<file path="src/rtl/sn_to_binary_decoder_pkg.sv">
// Shared types and helpers for the stochastic-to-binary decoder.
package sn_dec_pkg;

    typedef enum logic [1:0] {
        IDLE  = 2'd0,
        ACCUM = 2'd1,
        HOLD  = 2'd2
    } state_t;

    // Default window exponent and the matching counter width.
    localparam int LEN_LOG2 = 27;
    localparam int CW       = LEN_LOG2 + 1;

    // Effective window exponent.
    // A zero exponent becomes 1, and anything above max_k saturates at max_k.
    function automatic logic [31:0] clamp_k(input logic [31:0] win,
                                            input logic [31:0] max_k);
        logic [31:0] k;
        if (win == 32'd0) begin
            k = 32'd1;
        end else if (win > max_k) begin
            k = max_k;
        end else begin
            k = win;
        end
        return k;
    endfunction

endpackage

</file>
<file path="src/rtl/sn_to_binary_decoder_if.sv">
// Control, bitstream and result handshake bundle of the decoder.
// master = driver/consumer side, slave = decoder side.
interface sn_to_binary_decoder_if #(
    parameter int KW = 5,
    parameter int CW = 28
);
    logic          start;
    logic [KW-1:0] win_log2;
    logic          abort;
    logic          sn_valid;
    logic          sn_bit;
    logic          gen_restart;
    logic          busy;
    logic          out_valid;
    logic          out_ready;
    logic [CW-1:0] result;
    logic [CW-1:0] result_frac;

    modport master (
        output start, win_log2, abort, sn_valid, sn_bit, out_ready,
        input  gen_restart, busy, out_valid, result, result_frac
    );

    modport slave (
        input  start, win_log2, abort, sn_valid, sn_bit, out_ready,
        output gen_restart, busy, out_valid, result, result_frac
    );
endinterface

</file>
<file path="src/rtl/sn_frac_align.sv">
// Left barrel shift that turns a ones-count over a 2^k window into a fraction
// left-aligned to the full 2^LEN_LOG2 scale. Purely combinational; the parent
// registers the output.
module sn_frac_align #(
    parameter int W  = 28,
    parameter int SW = 5
) (
    input  logic [W-1:0]  count,
    input  logic [SW-1:0] shamt,
    output logic [W-1:0]  frac
);

    assign frac = count << shamt;

endmodule

</file>
<file path="src/rtl/sn_to_binary_decoder.sv">
// Counts ones in a unipolar stochastic bitstream over a window of 2^k valid
// bits and returns the raw count plus a left-aligned fraction. A one-cycle
// gen_restart pulse at window start realigns the upstream generator.
module sn_to_binary_decoder
    import sn_dec_pkg::*;
#(
    parameter int LEN_LOG2 = 27,
    parameter int KW       = 5
) (
    input  logic                   clk,
    input  logic                   reset_n,
    sn_to_binary_decoder_if.slave  bus
);

    localparam int CNT_W = LEN_LOG2 + 1;
    localparam logic [CNT_W-1:0] ONE_C = CNT_W'(1);

    state_t             state_r,       state_nxt;
    logic [KW-1:0]      k_r,           k_nxt;
    logic [CNT_W-1:0]   bit_cnt_r,     bit_cnt_nxt;
    logic [CNT_W-1:0]   ones_cnt_r,    ones_cnt_nxt;
    logic               gen_restart_r, gen_restart_nxt;
    logic               busy_r,        busy_nxt;
    logic               out_valid_r,   out_valid_nxt;
    logic [CNT_W-1:0]   result_r,      result_nxt;
    logic [CNT_W-1:0]   frac_r,        frac_nxt;

    logic [CNT_W-1:0]   sum_s;
    logic [CNT_W-1:0]   last_idx_s;
    logic [KW-1:0]      shamt_s;
    logic [CNT_W-1:0]   frac_s;

    // Count including the bit presented this cycle. Because the counters are
    // CNT_W wide, an all-ones window reaches 2^k without wrapping.
    assign sum_s      = ones_cnt_r + {{(CNT_W-1){1'b0}}, bus.sn_bit};
    assign last_idx_s = (ONE_C << k_r) - ONE_C;
    assign shamt_s    = KW'(LEN_LOG2) - k_r;

    sn_frac_align #(
        .W  (CNT_W),
        .SW (KW)
    ) u_align (
        .count (sum_s),
        .shamt (shamt_s),
        .frac  (frac_s)
    );

    // Next-state and next-output logic; every register holds by default.
    always_comb begin
        state_nxt       = state_r;
        k_nxt           = k_r;
        bit_cnt_nxt     = bit_cnt_r;
        ones_cnt_nxt    = ones_cnt_r;
        gen_restart_nxt = 1'b0;
        busy_nxt        = busy_r;
        out_valid_nxt   = out_valid_r;
        result_nxt      = result_r;
        frac_nxt        = frac_r;
        case (state_r)
            IDLE: begin
                if (bus.start) begin
                    k_nxt           = KW'(clamp_k(32'(bus.win_log2), 32'(LEN_LOG2)));
                    bit_cnt_nxt     = '0;
                    ones_cnt_nxt    = '0;
                    gen_restart_nxt = 1'b1;
                    busy_nxt        = 1'b1;
                    state_nxt       = ACCUM;
                end else begin
                    state_nxt = IDLE;
                end
            end
            ACCUM: begin
                // Abort wins over a terminal bit arriving in the same cycle.
                if (bus.abort) begin
                    busy_nxt  = 1'b0;
                    state_nxt = IDLE;
                end else if (bus.sn_valid) begin
                    bit_cnt_nxt  = bit_cnt_r + ONE_C;
                    ones_cnt_nxt = sum_s;
                    if (bit_cnt_r == last_idx_s) begin
                        result_nxt    = sum_s;
                        frac_nxt      = frac_s;
                        out_valid_nxt = 1'b1;
                        state_nxt     = HOLD;
                    end else begin
                        state_nxt = ACCUM;
                    end
                end else begin
                    state_nxt = ACCUM;
                end
            end
            HOLD: begin
                if (bus.out_ready) begin
                    out_valid_nxt = 1'b0;
                    busy_nxt      = 1'b0;
                    state_nxt     = IDLE;
                end else begin
                    state_nxt = HOLD;
                end
            end
            default: begin
                busy_nxt      = 1'b0;
                out_valid_nxt = 1'b0;
                state_nxt     = IDLE;
            end
        endcase
    end

    // FSM state register.
    always_ff @(posedge clk) begin
        if (!reset_n) begin
            state_r <= IDLE;
        end else begin
            state_r <= state_nxt;
        end
    end

    // Counter, latched-exponent and output registers.
    always_ff @(posedge clk) begin
        if (!reset_n) begin
            k_r           <= '0;
            bit_cnt_r     <= '0;
            ones_cnt_r    <= '0;
            gen_restart_r <= 1'b0;
            busy_r        <= 1'b0;
            out_valid_r   <= 1'b0;
            result_r      <= '0;
            frac_r        <= '0;
        end else begin
            k_r           <= k_nxt;
            bit_cnt_r     <= bit_cnt_nxt;
            ones_cnt_r    <= ones_cnt_nxt;
            gen_restart_r <= gen_restart_nxt;
            busy_r        <= busy_nxt;
            out_valid_r   <= out_valid_nxt;
            result_r      <= result_nxt;
            frac_r        <= frac_nxt;
        end
    end

    assign bus.gen_restart = gen_restart_r;
    assign bus.busy        = busy_r;
    assign bus.out_valid   = out_valid_r;
    assign bus.result      = result_r;
    assign bus.result_frac = frac_r;

endmodule
</file>
<file path="src/flat_wrapper.sv">
// flat-port wrapper written by rule: the top's interface ports become plain ports
module sn_to_binary_decoder_flat import sn_dec_pkg::*;
#(
    parameter int LEN_LOG2 = 27,
    parameter int KW       = 5
)
  (clk, reset_n, bus_start, bus_win_log2, bus_abort, bus_sn_valid, bus_sn_bit, bus_out_ready, bus_gen_restart, bus_busy, bus_out_valid, bus_result, bus_result_frac);
  sn_to_binary_decoder_if #(.KW(KW)) bus_i ();
  input  logic clk;
  input  logic reset_n;
  input wire logic [$bits(bus_i.start)-1:0] bus_start;
  input wire logic [$bits(bus_i.win_log2)-1:0] bus_win_log2;
  input wire logic [$bits(bus_i.abort)-1:0] bus_abort;
  input wire logic [$bits(bus_i.sn_valid)-1:0] bus_sn_valid;
  input wire logic [$bits(bus_i.sn_bit)-1:0] bus_sn_bit;
  input wire logic [$bits(bus_i.out_ready)-1:0] bus_out_ready;
  output wire logic [$bits(bus_i.gen_restart)-1:0] bus_gen_restart;
  output wire logic [$bits(bus_i.busy)-1:0] bus_busy;
  output wire logic [$bits(bus_i.out_valid)-1:0] bus_out_valid;
  output wire logic [$bits(bus_i.result)-1:0] bus_result;
  output wire logic [$bits(bus_i.result_frac)-1:0] bus_result_frac;
  assign bus_i.start = bus_start;
  assign bus_i.win_log2 = bus_win_log2;
  assign bus_i.abort = bus_abort;
  assign bus_i.sn_valid = bus_sn_valid;
  assign bus_i.sn_bit = bus_sn_bit;
  assign bus_i.out_ready = bus_out_ready;
  assign bus_gen_restart = bus_i.gen_restart;
  assign bus_busy = bus_i.busy;
  assign bus_out_valid = bus_i.out_valid;
  assign bus_result = bus_i.result;
  assign bus_result_frac = bus_i.result_frac;
  sn_to_binary_decoder #(.LEN_LOG2(LEN_LOG2), .KW(KW)) u_core (.clk(clk), .reset_n(reset_n), .bus(bus_i));
endmodule
</file>
<file path="config.mk">
export PLATFORM = asap7
export DESIGN_NAME = sn_to_binary_decoder_flat
export DESIGN_NICKNAME = d
export VERILOG_FILES = /design/src/rtl/sn_to_binary_decoder_pkg.sv /design/src/rtl/sn_to_binary_decoder_if.sv /design/src/rtl/sn_frac_align.sv /design/src/rtl/sn_to_binary_decoder.sv /design/src/flat_wrapper.sv
export SDC_FILE = /design/constraint.sdc
export NUM_CORES = 1
export LEC_CHECK = 0
export ABC_AREA = 0
export BUFFER_PORTS_ARGS = -buffer_cell BUFx2_ASAP7_75t_R
export CAP_MARGIN = 30
export CORE_ASPECT_RATIO = 0.8
export CORE_MARGIN = 1
export CORE_UTILIZATION = 30
export CORNER = BC
export CTS_BUF_LIST = BUFx4_ASAP7_75t_R
export DETAILED_ROUTE_END_ITERATION = 6
export PLACE_DENSITY = 0.58
export SLEW_MARGIN = 20
export SYNTH_ARGS = -nofsm -noshare
export SYNTH_HDL_FRONTEND = slang
export SYNTH_SLANG_ARGS = --single-unit
</file>
<file path="constraint.sdc">
# times in ps, capacitances in fF
create_clock -name clk -period 270 [get_ports clk]
set_input_delay 40.5 -clock clk [delete_from_list [all_inputs] [get_ports clk]]
set_output_delay 40.5 -clock clk [all_outputs]
set_load 5 [all_outputs]
</file>
==> insert_results.sql, run 1 <==
INSERT INTO impl_metrics (metric_group, metric, value, unit) VALUES
('cells_and_area', 'final_net_count', '1503', ''),
('logic_synthesis', 'syn-cell-area', '145.1', 'um2'),
('logic_synthesis', 'yosysWarnings', '1', ''),
('detailed_routing', 'postRouteAntennaNets', '0', ''),
('power', 'seq_power_share', '43.0', '%'),
('worst_setup_path', 'timing.rr.start', 'u_core.k_r[4]$_SDFFE_PN0P_', ''),
('clock_network', 'cts_tree', 'built', ''),
('timing', 'final-setup-viol-count', '56', ''),
('cells_and_area', 'antenna_cell_count', '0', ''),
('run', 'cap_viol_max_count', '0', ''),
('clock_network', 'ctsRootBufferMaster', 'BUFx4', ''),
('detailed_routing', 'number_of_drc_violations_after_detailed_routing', '0', ''),
('power', 'ir_worst_vdd', '0.003424', 'V'),
('timing', 'timing.final.ws_setup', '-21.61', 'ps'),
('logic_synthesis', 'syn_area_per_cell', '0.1162', 'um2'),
('global_routing', 'first_global_vias', '11030', ''),
('logic_synthesis', 'postSynthCellCount', '1249', ''),
('worst_setup_path', 'worstSetupPathType', 'reg2reg', ''),
('placed_design', 'port_buffers', '70', ''),
('worst_setup_path', 'rr_worst_depth', '10', ''),
('worst_setup_path', 'worstPathRequired', '326', 'ps'),
('detailed_routing', 'drt_iter0_drc', '355', ''),
('timing', 'min_period_over_period', '108.0', '%'),
('outcome', 'failed_checks', 'setup timing', ''),
('floorplanning', 'floorplan.initialDensity', '30.44', '%'),
('detailed_routing', 'length_of_the_first_detailed_routing_pass_in_iterations', '4', ''),
('worst_setup_path', 'reg2reg_setup_slack', '-22', 'ps'),
('clock_network', 'cts_max_path_buffers', '2', ''),
('detailed_routing', 'detail_route.vias_per_cell', '7.791', ''),
('timing', 'skew', '4.192', 'ps'),
('timing', 'hold_ws', '12.39', 'ps'),
('global_routing', 'grt-busiest-layer', 'M2', ''),
('logic_synthesis', 'synth.distinct_cells', '40', ''),
('timing', 'achievable-frequency', '3.429', 'GHz'),
('logic_synthesis', 'synth_fp_nets', '1261', ''),
('worst_hold_path', 'hold_path.class', 'in2reg', ''),
('placed_design', 'dpl_worst_slack', '-26.25', 'ps'),
('detailed_routing', 'detail_route.wirelength', '4237', 'um'),
('floorplanning', 'die_footprint', '576.1', 'um2'),
('global_routing', 'globalRouteOverflowTotal', '0', ''),
('global_routing', 'track_usage', '8.680', '%'),
('timing', 'timing_worst_slew_pin_value', '126.9', 'ps'),
('clock_network', 'cts.sink_count', '122', ''),
('floorplanning', 'placement_rows', '72', ''),
('timing', 'setup-tns-final', '-871.1', 'ps'),
('power', 'p_sw', '511.9', 'uW'),
('clock_network', 'cts-buffers-inserted', '17', ''),
('logic_synthesis', 'yosysSeqAreaShare', '24.52', '%'),
('global_routing', 'globalRoutem3Util', '15.04', '%'),
('worst_hold_path', 'worstHoldEndpoint', 'u_core.state_r[1]$_SDFF_PN0_', ''),
('cells_and_area', 'area_delta_synth_final', '22.59', '%'),
('power', 'power_switching_share', '32.05', '%'),
('timing', 'worst_slew_margin_rel', '60.34', '%'),
('worst_setup_path', 'reg2reg_to', 'u_core.bus.result_frac[8]$_SDFFE_PN0P_', ''),
('placed_design', 'post-place-cells', '1588', ''),
('outcome', 'status', 'complete, but fails checks', ''),
('power', 'power_per_cell_area', '8980', 'nW/um2'),
('timing', 'timing_hold_violations_final', '0', ''),
('power', 'combinationalPowerShare', '27.9', '%'),
('clock_network', 'clk_transition_reported_paths', '17', 'ps'),
('timing', 'grt_setup_unrepaired', 'true', ''),
('global_routing', 'gr-usage-m4', '2.928', '%'),
('timing', 'finalCriticalPeriod', '291.6', 'ps'),
('logic_synthesis', 'synth.ff_latch_count', '122', ''),
('clock_network', 'clk_latency', '58', 'ps'),
('cells_and_area', 'final_cells', '1647', ''),
('floorplanning', 'die_y', '21.67', 'um'),
('power', 'power_frac_clock', '29.1', '%'),
('worst_setup_path', 'worst-endpoint-arrival', '348', 'ps'),
('floorplanning', 'ios', '71', ''),
('floorplanning', 'dieWidth', '26.59', 'um');
power by group through the flow:
stage	Clock [mW]	Combinational, mW	Sequential (mW)
global placement	0	0.421	0.712
detailed placement	0	0.421	0.712
finish	0.464	0.446	0.687
CTS	0.474	0.429	0.686
floorplan	0	0.322	0.711
global route	0.494	0.460	0.686
per-stage QoR:
stage          cell area, um2  total power, mW  util, %
5_1_grt                 177.9            1.640    37.32
2_1_floorplan           147.2            1.033        -
6_report                177.9            1.597    37.32
4_1_cts                 175.5            1.590    36.83
3_5_place_dp            169.7            1.133    35.60
3_3_place_gp            169.7            1.132    35.60
registers in the layout (all words and copies together), names as in the netlist:
name                    count
u_core.bus.out_valid        1
u_core.ones_cnt_r          28
u_core.bus.result          28
u_core.state_r              2
u_core.bit_cnt_r           28
u_core.bus.gen_restart      1
u_core.k_r                  5
u_core.bus.result_frac     28
u_core.bus.busy             1
Yosys cell counts, drive strengths merged:
| cell type | instances | area share (%) |
|---|---|---|
| AND2 | 130 | 7.8 |
| DFFHQN | 122 | 25 |
| INV | 116 | 3.5 |
| BUF | 103 | 5.6 |
| AO21 | 97 | 5.8 |
| OA21 | 93 | 6.5 |
| AND3 | 78 | 4.7 |
| OR3 | 69 | 4.2 |
| NAND2 | 47 | 2.8 |
| OA211 | 43 | 3.5 |
| OR2 | 40 | 2.4 |
| NOR2 | 38 | 2.3 |
| OR4 | 35 | 2.5 |
| XNOR2 | 29 | 3.2 |
| OAI21 | 28 | 2.3 |
| AND4 | 24 | 1.7 |
| AO32 | 19 | 1.5 |
| AOI21 | 18 | 1.4 |
| AO31 | 14 | 2.3 |
| OR5 | 14 | 1.1 |
| NAND3 | 13 | 1.4 |
| OA31 | 13 | 2.0 |
| AND5 | 11 | 0.88 |
| AO221 | 11 | 1.1 |
| NOR3 | 9 | 0.99 |
| AO22 | 8 | 0.72 |
| AO211 | 5 | 0.80 |
| AOI211 | 5 | 0.60 |
| OA22 | 4 | 0.40 |
| AOI22 | 3 | 0.30 |
| OAI22 | 3 | 0.30 |
| XOR2 | 3 | 0.33 |
| AO33 | 2 | 0.20 |
| OA222 | 1 | 0.12 |
| OA33 | 1 | 0.10 |
logic make-up (layout without fill, tap and decap cells):
logic type             Yosys count  in the layout  synth area share, %
flip-flops                     122            122                24.52
buffers and inverters          219            473                9.145
AO/OA/AOI/OAI                  368            368                29.96
AND/OR/NAND/NOR                508            508                32.83
XOR/XNOR                        32             32                3.547
cell type report:
class | instances | area (um2) | share of cell area [%]
Sequential cell | 122 | 35.62 | 20.03
Tap cell | 144 | 4.199 | 2.361
Clock inverter | 13 | 0.9769 | 0.5492
Multi-Input combinational cell | 908 | 99.38 | 55.87
Timing Repair Buffer | 326 | 30.72 | 17.27
Inverter | 116 | 5.132 | 2.885
Clock buffer | 18 | 1.837 | 1.033
worst max path at each step:
stage          slack [ps]                               from  cells past startpoint                                       to
2_1_floorplan         -12  u_core.ones_cnt_r[0]$_SDFFE_PN0P_                      8  u_core.bus.result_frac[25]$_SDFFE_PN0P_
3_3_place_gp          -25         u_core.k_r[4]$_SDFFE_PN0P_                     10  u_core.bus.result_frac[21]$_SDFFE_PN0P_
3_5_place_dp          -26         u_core.k_r[4]$_SDFFE_PN0P_                     10  u_core.bus.result_frac[21]$_SDFFE_PN0P_
4_1_cts               -16         u_core.k_r[4]$_SDFFE_PN0P_                     10       u_core.bus.result[10]$_SDFFE_PN0P_
5_1_grt               -27         u_core.k_r[4]$_SDFFE_PN0P_                     10       u_core.bus.result[15]$_SDFFE_PN0P_
6_report              -22         u_core.k_r[4]$_SDFFE_PN0P_                     10   u_core.bus.result_frac[8]$_SDFFE_PN0P_
timing repair:
item,4_1_cts,5_1_grt
hold endpoints to repair,2,0
resized for setup,34,23
pin swaps,13,23
setup buffers,11,8
cloned,5,2
hold buffers,2,0
setup endpoints to repair,56,56
critical path, stage by stage (launching register included):
cell,delay (ps)
DFFHQNx2,52
BUFx6f,22
OR2x2,21
OR4x1,27
AO221x1,26
OR4x2,35
OR3x2,35
BUFx3,19
BUFx2,19
AND2x4,15
OA21x2,16
routing by layer:
metal / wire, um / vias up
M1: - / 4918
M2: 1858 / 7004
M3: 1831 / 834
M4: 478 / 75
M5: 68 / 0
M6: 0 / 0
M7: 0 / -
cells in the final DEF (no fill, tap or decap), drive strengths merged, types with 8 or more instances in the layout:
cell	count
AND2	130
NOR3	9
INV	129
AO31	14
AND5	11
AOI21	18
OA31	13
AO221	11
NAND3	13
BUF	344
OR2	40
OR3	69
XNOR2	29
OA21	93
OR4	35
OAI21	28
AO21	97
AND4	24
AO22	8
AO32	19
DFFHQN	122
NOR2	38
OR5	14
AND3	78
OA211	43
NAND2	47
Note: power is estimated with default switching activity, not from simulation.
==> run 2: changes to the inputs <==
- PLACE_DENSITY: 0.58 -> unset
==> run 2 against run 1 <==
The flow still finishes with violations (setup timing). Hold slack got worse by 6.9 ps. Setup slack improved by 0.47 ps. Sequential cell count unchanged. Clock-buffer cell count stayed put. Critical path type unchanged. Critical endpoint is now u_core.bus.result[18]$_SDFFE_PN0P_. Largest power group unchanged. Highest routed layer unchanged.
==> insert_results.sql, run 2 (same netlist as run 1, synthesis figures left out) <==
INSERT INTO impl_metrics (metric_group, metric, value, unit) VALUES
('outcome', 'status', 'complete, but fails checks', ''),
('outcome', 'failed_checks', 'setup timing', ''),
('clock_network', 'clk_latency', '59', 'ps'),
('cells_and_area', 'layout.cells.most_common_list', '212 x BUFx3, 118 x DFFHQNx1, 114 x INVx1', ''),
('placed_design', 'globalplace.congestion', '0.6168', ''),
('clock_network', 'cts_max_path_buffers', '2', ''),
('power', 'post-layout-total-power', '1.628', 'mW'),
('timing', 'final-setup-viol-count', '56', ''),
('worst_setup_path', 'crit_chain', 'BUFx6f > OR4x1 > AOI21x1 > OAI22x1 > AO221x1 > OR4x1 > BUFx3 > NOR3x2 > BUFx3 > AND3x1 > OA21x2', ''),
('timing', 'skew', '5.919', 'ps'),
('cells_and_area', 'antenna_cell_count', '0', ''),
('clock_network', 'cts_tree', 'built', ''),
('timing', 'achievable-frequency', '3.435', 'GHz'),
('timing', 'min_period_over_period', '107.8', '%'),
('worst_hold_path', 'min-delay-start', 'reset_n', ''),
('placed_design', 'post-place-cells', '1592', ''),
('worst_setup_path', 'cp-start-kind', 'flop', ''),
('floorplanning', 'die_footprint', '576.1', 'um2'),
('global_routing', 'first_global_vias', '11070', ''),
('cells_and_area', 'fillers', '2312', ''),
('worst_setup_path', 'critical_path_endpoint_category', 'flop', ''),
('power', 'ir_worst_vdd', '0.003255', 'V'),
('floorplanning', 'floorplan.initialDensity', '30.44', '%'),
('worst_setup_path', 'reg2reg_setup_slack', '-21', 'ps'),
('placed_design', 'detailed_place_hpwl', '3186', 'um'),
('detailed_routing', 'm4_length', '519', 'um'),
('clock_network', 'ctsRootBufferMaster', 'BUFx4', ''),
('detailed_routing', 'drt_iter0_drc', '255', ''),
('placed_design', 'port_buffers', '70', ''),
('clock_network', 'cts_htree_levels', '4', ''),
('floorplanning', 'core_area', '476.6', 'um2'),
('power', 'static-leakage-power', '143.6', 'nW'),
('worst_setup_path', 'worst-endpoint-arrival', '341', 'ps'),
('timing', 'grt_setup_unrepaired', 'true', ''),
('worst_hold_path', 'min_path_cells', '2', ''),
('clock_network', 'clk_transition_reported_paths', '19', 'ps'),
('global_routing', 'groute.layer.m2.usage', '23.03', '%'),
('timing', 'timing_worst_slew_pin_value', '101.2', 'ps'),
('detailed_routing', 'dr_wl_m3', '1862', 'um'),
('detailed_routing', 'detail_route.wirelength', '4301', 'um'),
('global_routing', 'globalRouteOverflowTotal', '0', ''),
('cells_and_area', 'final_cells', '1660', ''),
('timing', 'final-max-slew-violation-count', '0', ''),
('global_routing', 'largest_net_degree_at_the_start_of_global_routing', '53', ''),
('worst_setup_path', 'reg2reg_to', 'u_core.bus.result[18]$_SDFFE_PN0P_', ''),
('clock_network', 'cts.sink_count', '122', ''),
('worst_hold_path', 'worstHoldEndpoint', 'u_core.bus.gen_restart$_SDFF_PN0_', ''),
('detailed_routing', 'detail_route.vias_per_cell', '7.790', ''),
('floorplanning', 'placement_rows', '72', ''),
('run', 'cap_viol_max_count', '0', ''),
('detailed_routing', 'post_drt_wl_per_cell', '2.591', 'um'),
('cells_and_area', 'most_common_cell_after_layout_fill_and_taps_aside', 'BUFx3', ''),
('timing', 'finalCriticalPeriod', '291.1', 'ps'),
('global_routing', 'track_usage', '8.700', '%'),
('global_routing', 'globalRoutem3Util', '15.35', '%'),
('detailed_routing', 'number_of_drc_violations_after_detailed_routing', '0', ''),
('worst_setup_path', 'timing.rr.start', 'u_core.k_r[3]$_SDFFE_PN0P_', ''),
('worst_setup_path', 'worstSetupPathType', 'reg2reg', ''),
('timing', 'timing.final.ws_setup', '-21.13', 'ps'),
('worst_setup_path', 'worstPathRequired', '320', 'ps'),
('detailed_routing', 'via_count', '12930', ''),
('power', 'power_per_cell_area', '9033', 'nW/um2'),
('detailed_routing', 'wl_m2', '1851', 'um'),
('detailed_routing', 'length_of_the_first_detailed_routing_pass_in_iterations', '4', ''),
('worst_setup_path', 'crit_path_max_fanout', '7', ''),
('cells_and_area', 'area_delta_synth_final', '24.21', '%'),
('worst_setup_path', 'critical_path.slowest_cell', 'DFFHQNx2', ''),
('global_routing', 'gr-usage-m4', '2.734', '%'),
('floorplanning', 'die_y', '21.67', 'um'),
('global_routing', 'grt_first_pass_wirelength', '6306', 'um'),
('cells_and_area', 'final_net_count', '1515', ''),
('clock_network', 'cts-buffers-inserted', '17', ''),
('timing', 'worst_slew_margin_rel', '68.39', '%'),
('floorplanning', 'ios', '71', ''),
('worst_setup_path', 'worstPathBufferInverterCount', '3', ''),
('worst_setup_path', 'critical_path.max_stage_delay', '52', 'ps'),
('cells_and_area', 'final_layout_size_suffix_gt1_share', '51.25', '%'),
('worst_hold_path', 'hold_path.class', 'in2reg', ''),
('floorplanning', 'dieWidth', '26.59', 'um'),
('worst_setup_path', 'rr_worst_depth', '11', ''),
('global_routing', 'grt-busiest-layer', 'M2', ''),
('detailed_routing', 'postRouteAntennaNets', '0', ''),
('timing', 'timing_hold_violations_final', '0', ''),
('worst_setup_path', 'timing.critical_path.max_delay_family', 'simple AND/OR/NAND/NOR gates', '');
-- run 2: cell types whose count changed in the layout (fill, tap and decap cells not counted), moves of 2 or more --
cell and delta:
BUFx3 +5, NOR2x1 -4, AND2x4 +2, BUFx4f +2
AND2x2 -2, BUFx6f +4, NOR2x2 +4, INVx6 +2
INVx2 -3
-- run 2: worst max-delay path by stage --
stage | slack, ps | cells after the start | from | to
after floorplan | -12 | 8 | u_core.ones_cnt_r[0]$_SDFFE_PN0P_ | u_core.bus.result_frac[25]$_SDFFE_PN0P_
final | -21 | 11 | u_core.k_r[3]$_SDFFE_PN0P_ | u_core.bus.result[18]$_SDFFE_PN0P_
after global placement | -22 | 11 | u_core.k_r[4]$_SDFFE_PN0P_ | u_core.bus.result[6]$_SDFFE_PN0P_
after detailed placement | -25 | 12 | u_core.k_r[4]$_SDFFE_PN0P_ | u_core.bus.result[16]$_SDFFE_PN0P_
after CTS | -16 | 11 | u_core.k_r[3]$_SDFFE_PN0P_ | u_core.bus.result[13]$_SDFFE_PN0P_
after global routing | -26 | 13 | u_core.k_r[4]$_SDFFE_PN0P_ | u_core.bus.result_frac[22]$_SDFFE_PN0P_
-- run 2: layer usage --
layer / vias to the layer above / part of all wire [%]
M5: 0 / 1.6
M3: 853 / 43
M2: 7070 / 43
M4: 68 / 12
M6: 0 / 0
M7: - / 0
M1: 4941 / -
-- run 2: through the flow --
stage	utilization [%]	setup slack, ps	hold WS [ps]	TNS (ps)	cell area (um2)
2_1_floorplan	-	-12.21	41.77	-272.1	147.2
3_3_place_gp	35.67	-22.27	47.12	-741.0	170.0
3_5_place_dp	35.67	-25.41	47.54	-784.9	170.0
4_1_cts	37.49	-16.35	3.021	-632.0	178.7
5_1_grt	37.81	-26.06	3.466	-1157	180.2
6_report	37.81	-21.13	5.517	-926.5	180.2
-- run 2: report_power, final --
group	leakage (nW)	internal, mW	switching (mW)
Combinational	121	0.220	0.227
Clock	2.28	0.191	0.304
Sequential	20.3	0.682	0.00305
Total	144	1.09	0.534
-- run 2: what timing repair did --
item / 4_1_cts / 5_1_grt
gates cloned: 8 / 3
endpoints found under the setup margin: 53 / 57
endpoints found under the hold margin: 2 / 0
resized for setup: 53 / 18
setup buffers: 19 / 4
pin swaps: 30 / 15
hold buffers: 2 / 0
-- run 2: cell type report --
type / instances / area (um2) / share of cell area, %
sequential: 122 / 35.63 / 19.77
multi-input combinational: 908 / 99.77 / 55.36
inverter: 116 / 5.103 / 2.832
tap: 144 / 4.199 / 2.330
clock buffer: 18 / 1.837 / 1.019
clock inverter: 14 / 1.429 / 0.7929
timing repair buffer: 338 / 32.24 / 17.89
==> run 3: changes to the inputs <==
- ABC_AREA: 0 -> 1
==> run 3 against run 2 <==
The run still ends with setup timing unresolved. Via count decreased by 17%. Hold slack better by 1.3 ps. First-iteration DRC count shrank 29%. Design area fell by 12%. Highest routed layer unchanged. Fmax grew 0.17%. Critical path depth increased by 3. Sequential share of layout area rose by 2.6 points.
==> insert_results.sql, run 3 <==
INSERT INTO impl_metrics (metric_group, metric, value, unit) VALUES
('worst_setup_path', 'worst-endpoint-arrival', '335', 'ps'),
('worst_setup_path', 'critical_path.slowest_cell', 'DFFHQNx2', ''),
('global_routing', 'grt-busiest-layer', 'M2', ''),
('logic_synthesis', 'synth.top_cells.by_count', '176 x INVx1, 122 x DFFHQNx1, 118 x AOI21x1', ''),
('power', 'p_sw', '510.0', 'uW'),
('detailed_routing', 'drt_iter0_drc', '182', ''),
('logic_synthesis', 'ys_async_sr_fraction', '0', '%'),
('clock_network', 'cts_htree_levels', '4', ''),
('cells_and_area', 'antenna_cell_count', '0', ''),
('cells_and_area', 'area_delta_synth_final', '18.39', '%'),
('logic_synthesis', 'postSynthCellCount', '1184', ''),
('power', 'power_report.internal_total', '1.006', 'mW'),
('worst_setup_path', 'worstSetupPathType', 'reg2reg', ''),
('power', 'static-leakage-power', '111.7', 'nW'),
('global_routing', 'track_usage', '7.839', '%'),
('timing', 'setup-tns-final', '-700.7', 'ps'),
('timing', 'final-setup-viol-count', '56', ''),
('cells_and_area', 'final_cells', '1542', ''),
('clock_network', 'cts_max_path_buffers', '2', ''),
('placed_design', 'post-place-cells', '1493', ''),
('cells_and_area', 'multi_input_comb_area', '86.31', 'um2'),
('logic_synthesis', 'synth_top_area_cells', 'DFFHQNx1 27%, AOI21x1 10%, AO21x1 7.4%', ''),
('detailed_routing', 'length_of_the_first_detailed_routing_pass_in_iterations', '3', ''),
('placed_design', 'globalplace.congestion', '0.5831', ''),
('logic_synthesis', 'yosysSeqAreaShare', '26.51', '%'),
('worst_setup_path', 'path_common_cell', 'AOI21x1', ''),
('global_routing', 'first_global_vias', '9510', ''),
('timing', 'worst_slew_margin_rel', '70.41', '%'),
('logic_synthesis', 'synth_largest_area_cell', 'DFFHQNx1', ''),
('detailed_routing', 'via_count', '10690', ''),
('worst_setup_path', 'cp-start-kind', 'flop', ''),
('worst_hold_path', 'hold_path.class', 'in2reg', ''),
('clock_network', 'clk_latency', '60', 'ps'),
('detailed_routing', 'detail_route.vias_per_cell', '6.931', ''),
('clock_network', 'clk_transition_reported_paths', '18', 'ps'),
('floorplanning', 'ios', '71', ''),
('global_routing', 'grt_first_pass_wirelength', '5204', 'um'),
('worst_setup_path', 'critical_path.max_stage_delay', '57', 'ps'),
('worst_setup_path', 'crit_chain', 'INVx4 > BUFx6f > AO21x1 > XNOR2x2 > AOI21x1 > AND3x1 > NAND3x1 > NOR2x2 > NAND3x2 > BUFx6f > BUFx12f > AOI21x1 > OAI21x1 > AOI21x1', ''),
('outcome', 'failed_checks', 'setup timing', ''),
('timing', 'final-max-slew-violation-count', '0', ''),
('placed_design', 'placedInstanceArea', '153.2', 'um2'),
('placed_design', 'port_buffers', '70', ''),
('floorplanning', 'floorplan.initialDensity', '30.52', '%'),
('worst_setup_path', 'reg2reg_setup_slack', '-21', 'ps'),
('cells_and_area', 'layout.cells.most_common_list', '173 x INVx1, 155 x BUFx3, 119 x DFFHQNx1', ''),
('cells_and_area', 'post-route-cell-area', '158.9', 'um2'),
('floorplanning', 'placement_rows', '69', ''),
('global_routing', 'globalRouteOverflowTotal', '0', ''),
('detailed_routing', 'number_of_drc_violations_after_detailed_routing', '0', ''),
('floorplanning', 'core_area', '439.6', 'um2'),
('timing', 'timing.final.ws_setup', '-20.64', 'ps'),
('cells_and_area', 'fillers', '2180', ''),
('worst_setup_path', 'crit_path_max_fanout', '22', ''),
('cells_and_area', 'finalCoreUtilization', '36.14', '%'),
('power', 'power_per_cell_area', '9544', 'nW/um2'),
('timing', 'timing_hold_violations_final', '0', ''),
('outcome', 'status', 'complete, but fails checks', ''),
('global_routing', 'gr-usage-m4', '3.118', '%'),
('cells_and_area', 'storage_cell_area', '35.62', 'um2'),
('logic_synthesis', 'synth.most_common_cell', 'INVx1', ''),
('power', 'seq_power_share', '45.3', '%'),
('clock_network', 'cts.sink_count', '122', ''),
('clock_network', 'cts-buffers-inserted', '17', ''),
('global_routing', 'globalRoutem3Util', '13.12', '%'),
('logic_synthesis', 'postSynth.topFlopCell', 'DFFHQNx1', ''),
('run', 'cap_viol_max_count', '0', ''),
('clock_network', 'ctsRootBufferMaster', 'BUFx4', ''),
('detailed_routing', 'postRouteAntennaNets', '0', ''),
('timing', 'skew', '6.164', 'ps'),
('power', 'post-layout-total-power', '1.516', 'mW'),
('power', 'ir_worst_vdd', '0.003594', 'V'),
('cells_and_area', 'most_common_cell_after_layout_fill_and_taps_aside', 'INVx1', ''),
('timing', 'achievable-frequency', '3.441', 'GHz'),
('logic_synthesis', 'synth_top_cell_area_share', '26.51', '%'),
('logic_synthesis', 'syn_area_per_cell', '0.1133', 'um2'),
('timing', 'finalCriticalPeriod', '290.6', 'ps'),
('worst_setup_path', 'critical_path_endpoint_category', 'flop', ''),
('power', 'combinationalPowerShare', '23.8', '%'),
('floorplanning', 'die_y', '20.92', 'um'),
('worst_setup_path', 'worstPathRequired', '315', 'ps'),
('logic_synthesis', 'synth.ff_latch_count', '122', ''),
('logic_synthesis', 'syn-cell-area', '134.2', 'um2'),
('cells_and_area', 'final_layout_size_suffix_gt1_share', '34.76', '%'),
('logic_synthesis', 'synth.distinct_cells', '40', ''),
('clock_network', 'cts_tree', 'built', ''),
('global_routing', 'groute.layer.m2.usage', '21.01', '%'),
('global_routing', 'largest_net_degree_at_the_start_of_global_routing', '69', ''),
('detailed_routing', 'detail_route.wirelength', '3403', 'um'),
('logic_synthesis', 'yosysWarnings', '1', ''),
('logic_synthesis', 'synth_fp_nets', '1196', ''),
('timing', 'min_period_over_period', '107.6', '%'),
('floorplanning', 'dieWidth', '25.65', 'um'),
('power', 'power_switching_share', '33.63', '%'),
('power', 'power_frac_clock', '30.9', '%'),
('floorplanning', 'die_footprint', '536.4', 'um2'),
('detailed_routing', 'post_drt_wl_per_cell', '2.207', 'um'),
('timing', 'timing_worst_slew_pin_value', '94.68', 'ps'),
('timing', 'grt_setup_unrepaired', 'true', ''),
('cells_and_area', 'final_net_count', '1404', ''),
('placed_design', 'detailed_place_hpwl', '2700', 'um');
## run 3: cell types whose count changed in the layout (fill, tap and decap cells not counted), moves of 39 or more
cell	change
INVx1	+59
OR3x1	-62
NOR2x1	+56
BUFx3	-57
AOI21x1	+100
NAND2x1	+60
OAI21x1	+39
## run 3: final cells by class
class | count | share of cell area, %
clock buffer | 18 | 1.156
inverter | 181 | 5.084
timing repair buffer | 249 | 13.86
multi-input combinational | 821 | 54.33
sequential | 122 | 22.42
clock inverter | 13 | 0.6240
tap | 138 | 2.533
## run 3: worst max-delay path: cells and delay by family (launching register included)
family	cells	cell delay (ps)
compound gates	5	59
xor+xnor	1	26
buf+inv	4	67
flops	1	57
simple gates	4	58
## run 3: metal layers
layer / wire [um] / up-vias
M7: 0 / -
M6: 0 / 0
M5: 47 / 0
M4: 378 / 47
M3: 1419 / 543
M2: 1558 / 5821
M1: - / 4277
## run 3: cell families after synthesis
| logic type | count (synthesis) | synth area share (%) |
|---|---|---|
| AOI/OAI and AO/OA | 380 | 30.40 |
| xor gates and xnor gates | 18 | 2.173 |
| buffers and inverters | 242 | 10.15 |
| DFF | 122 | 26.51 |
| and+or+nand+nor | 422 | 30.77 |
## run 3: power groups by stage
stage	Clock [mW]	Combinational [mW]	Sequential, mW
3_5_place_dp	0	0.348	0.713
6_report	0.469	0.360	0.687
4_1_cts	0.477	0.356	0.687
3_3_place_gp	0	0.347	0.713
5_1_grt	0.501	0.375	0.686
2_1_floorplan	0	0.279	0.711
## run 3: final timing paths
check,startpoint,endpoint,cells past startpoint
min,bus_start,u_core.bus.gen_restart$_SDFF_PN0_,2
max,u_core.k_r[4]$_SDFFE_PN0P_,u_core.bus.result_frac[22]$_SDFFE_PN0P_,14
min reg2reg,u_core.bus.result[12]$_SDFFE_PN0P_,u_core.bus.result[12]$_SDFFE_PN0P_,1
max reg2reg,u_core.k_r[4]$_SDFFE_PN0P_,u_core.bus.result_frac[22]$_SDFFE_PN0P_,14
## run 3: per-stage QoR
step                      hold WS, ps  worst slack, ps
after floorplan                 35.13           -18.64
after global routing           0.9672           -27.56
after detailed placement        36.49           -31.24
after global placement          36.22           -27.21
after CTS                       2.786           -15.13
final                           6.847           -20.64
## run 3: repair_timing
item | 4_1_cts | 5_1_grt
endpoints found under the setup margin | 58 | 61
setup buffers | 7 | 7
pin swaps | 5 | 34
endpoints found under the hold margin | 3 | 0
hold buffers | 3 | 0
cloned | 1 | 0
gates resized for setup | 18 | 7
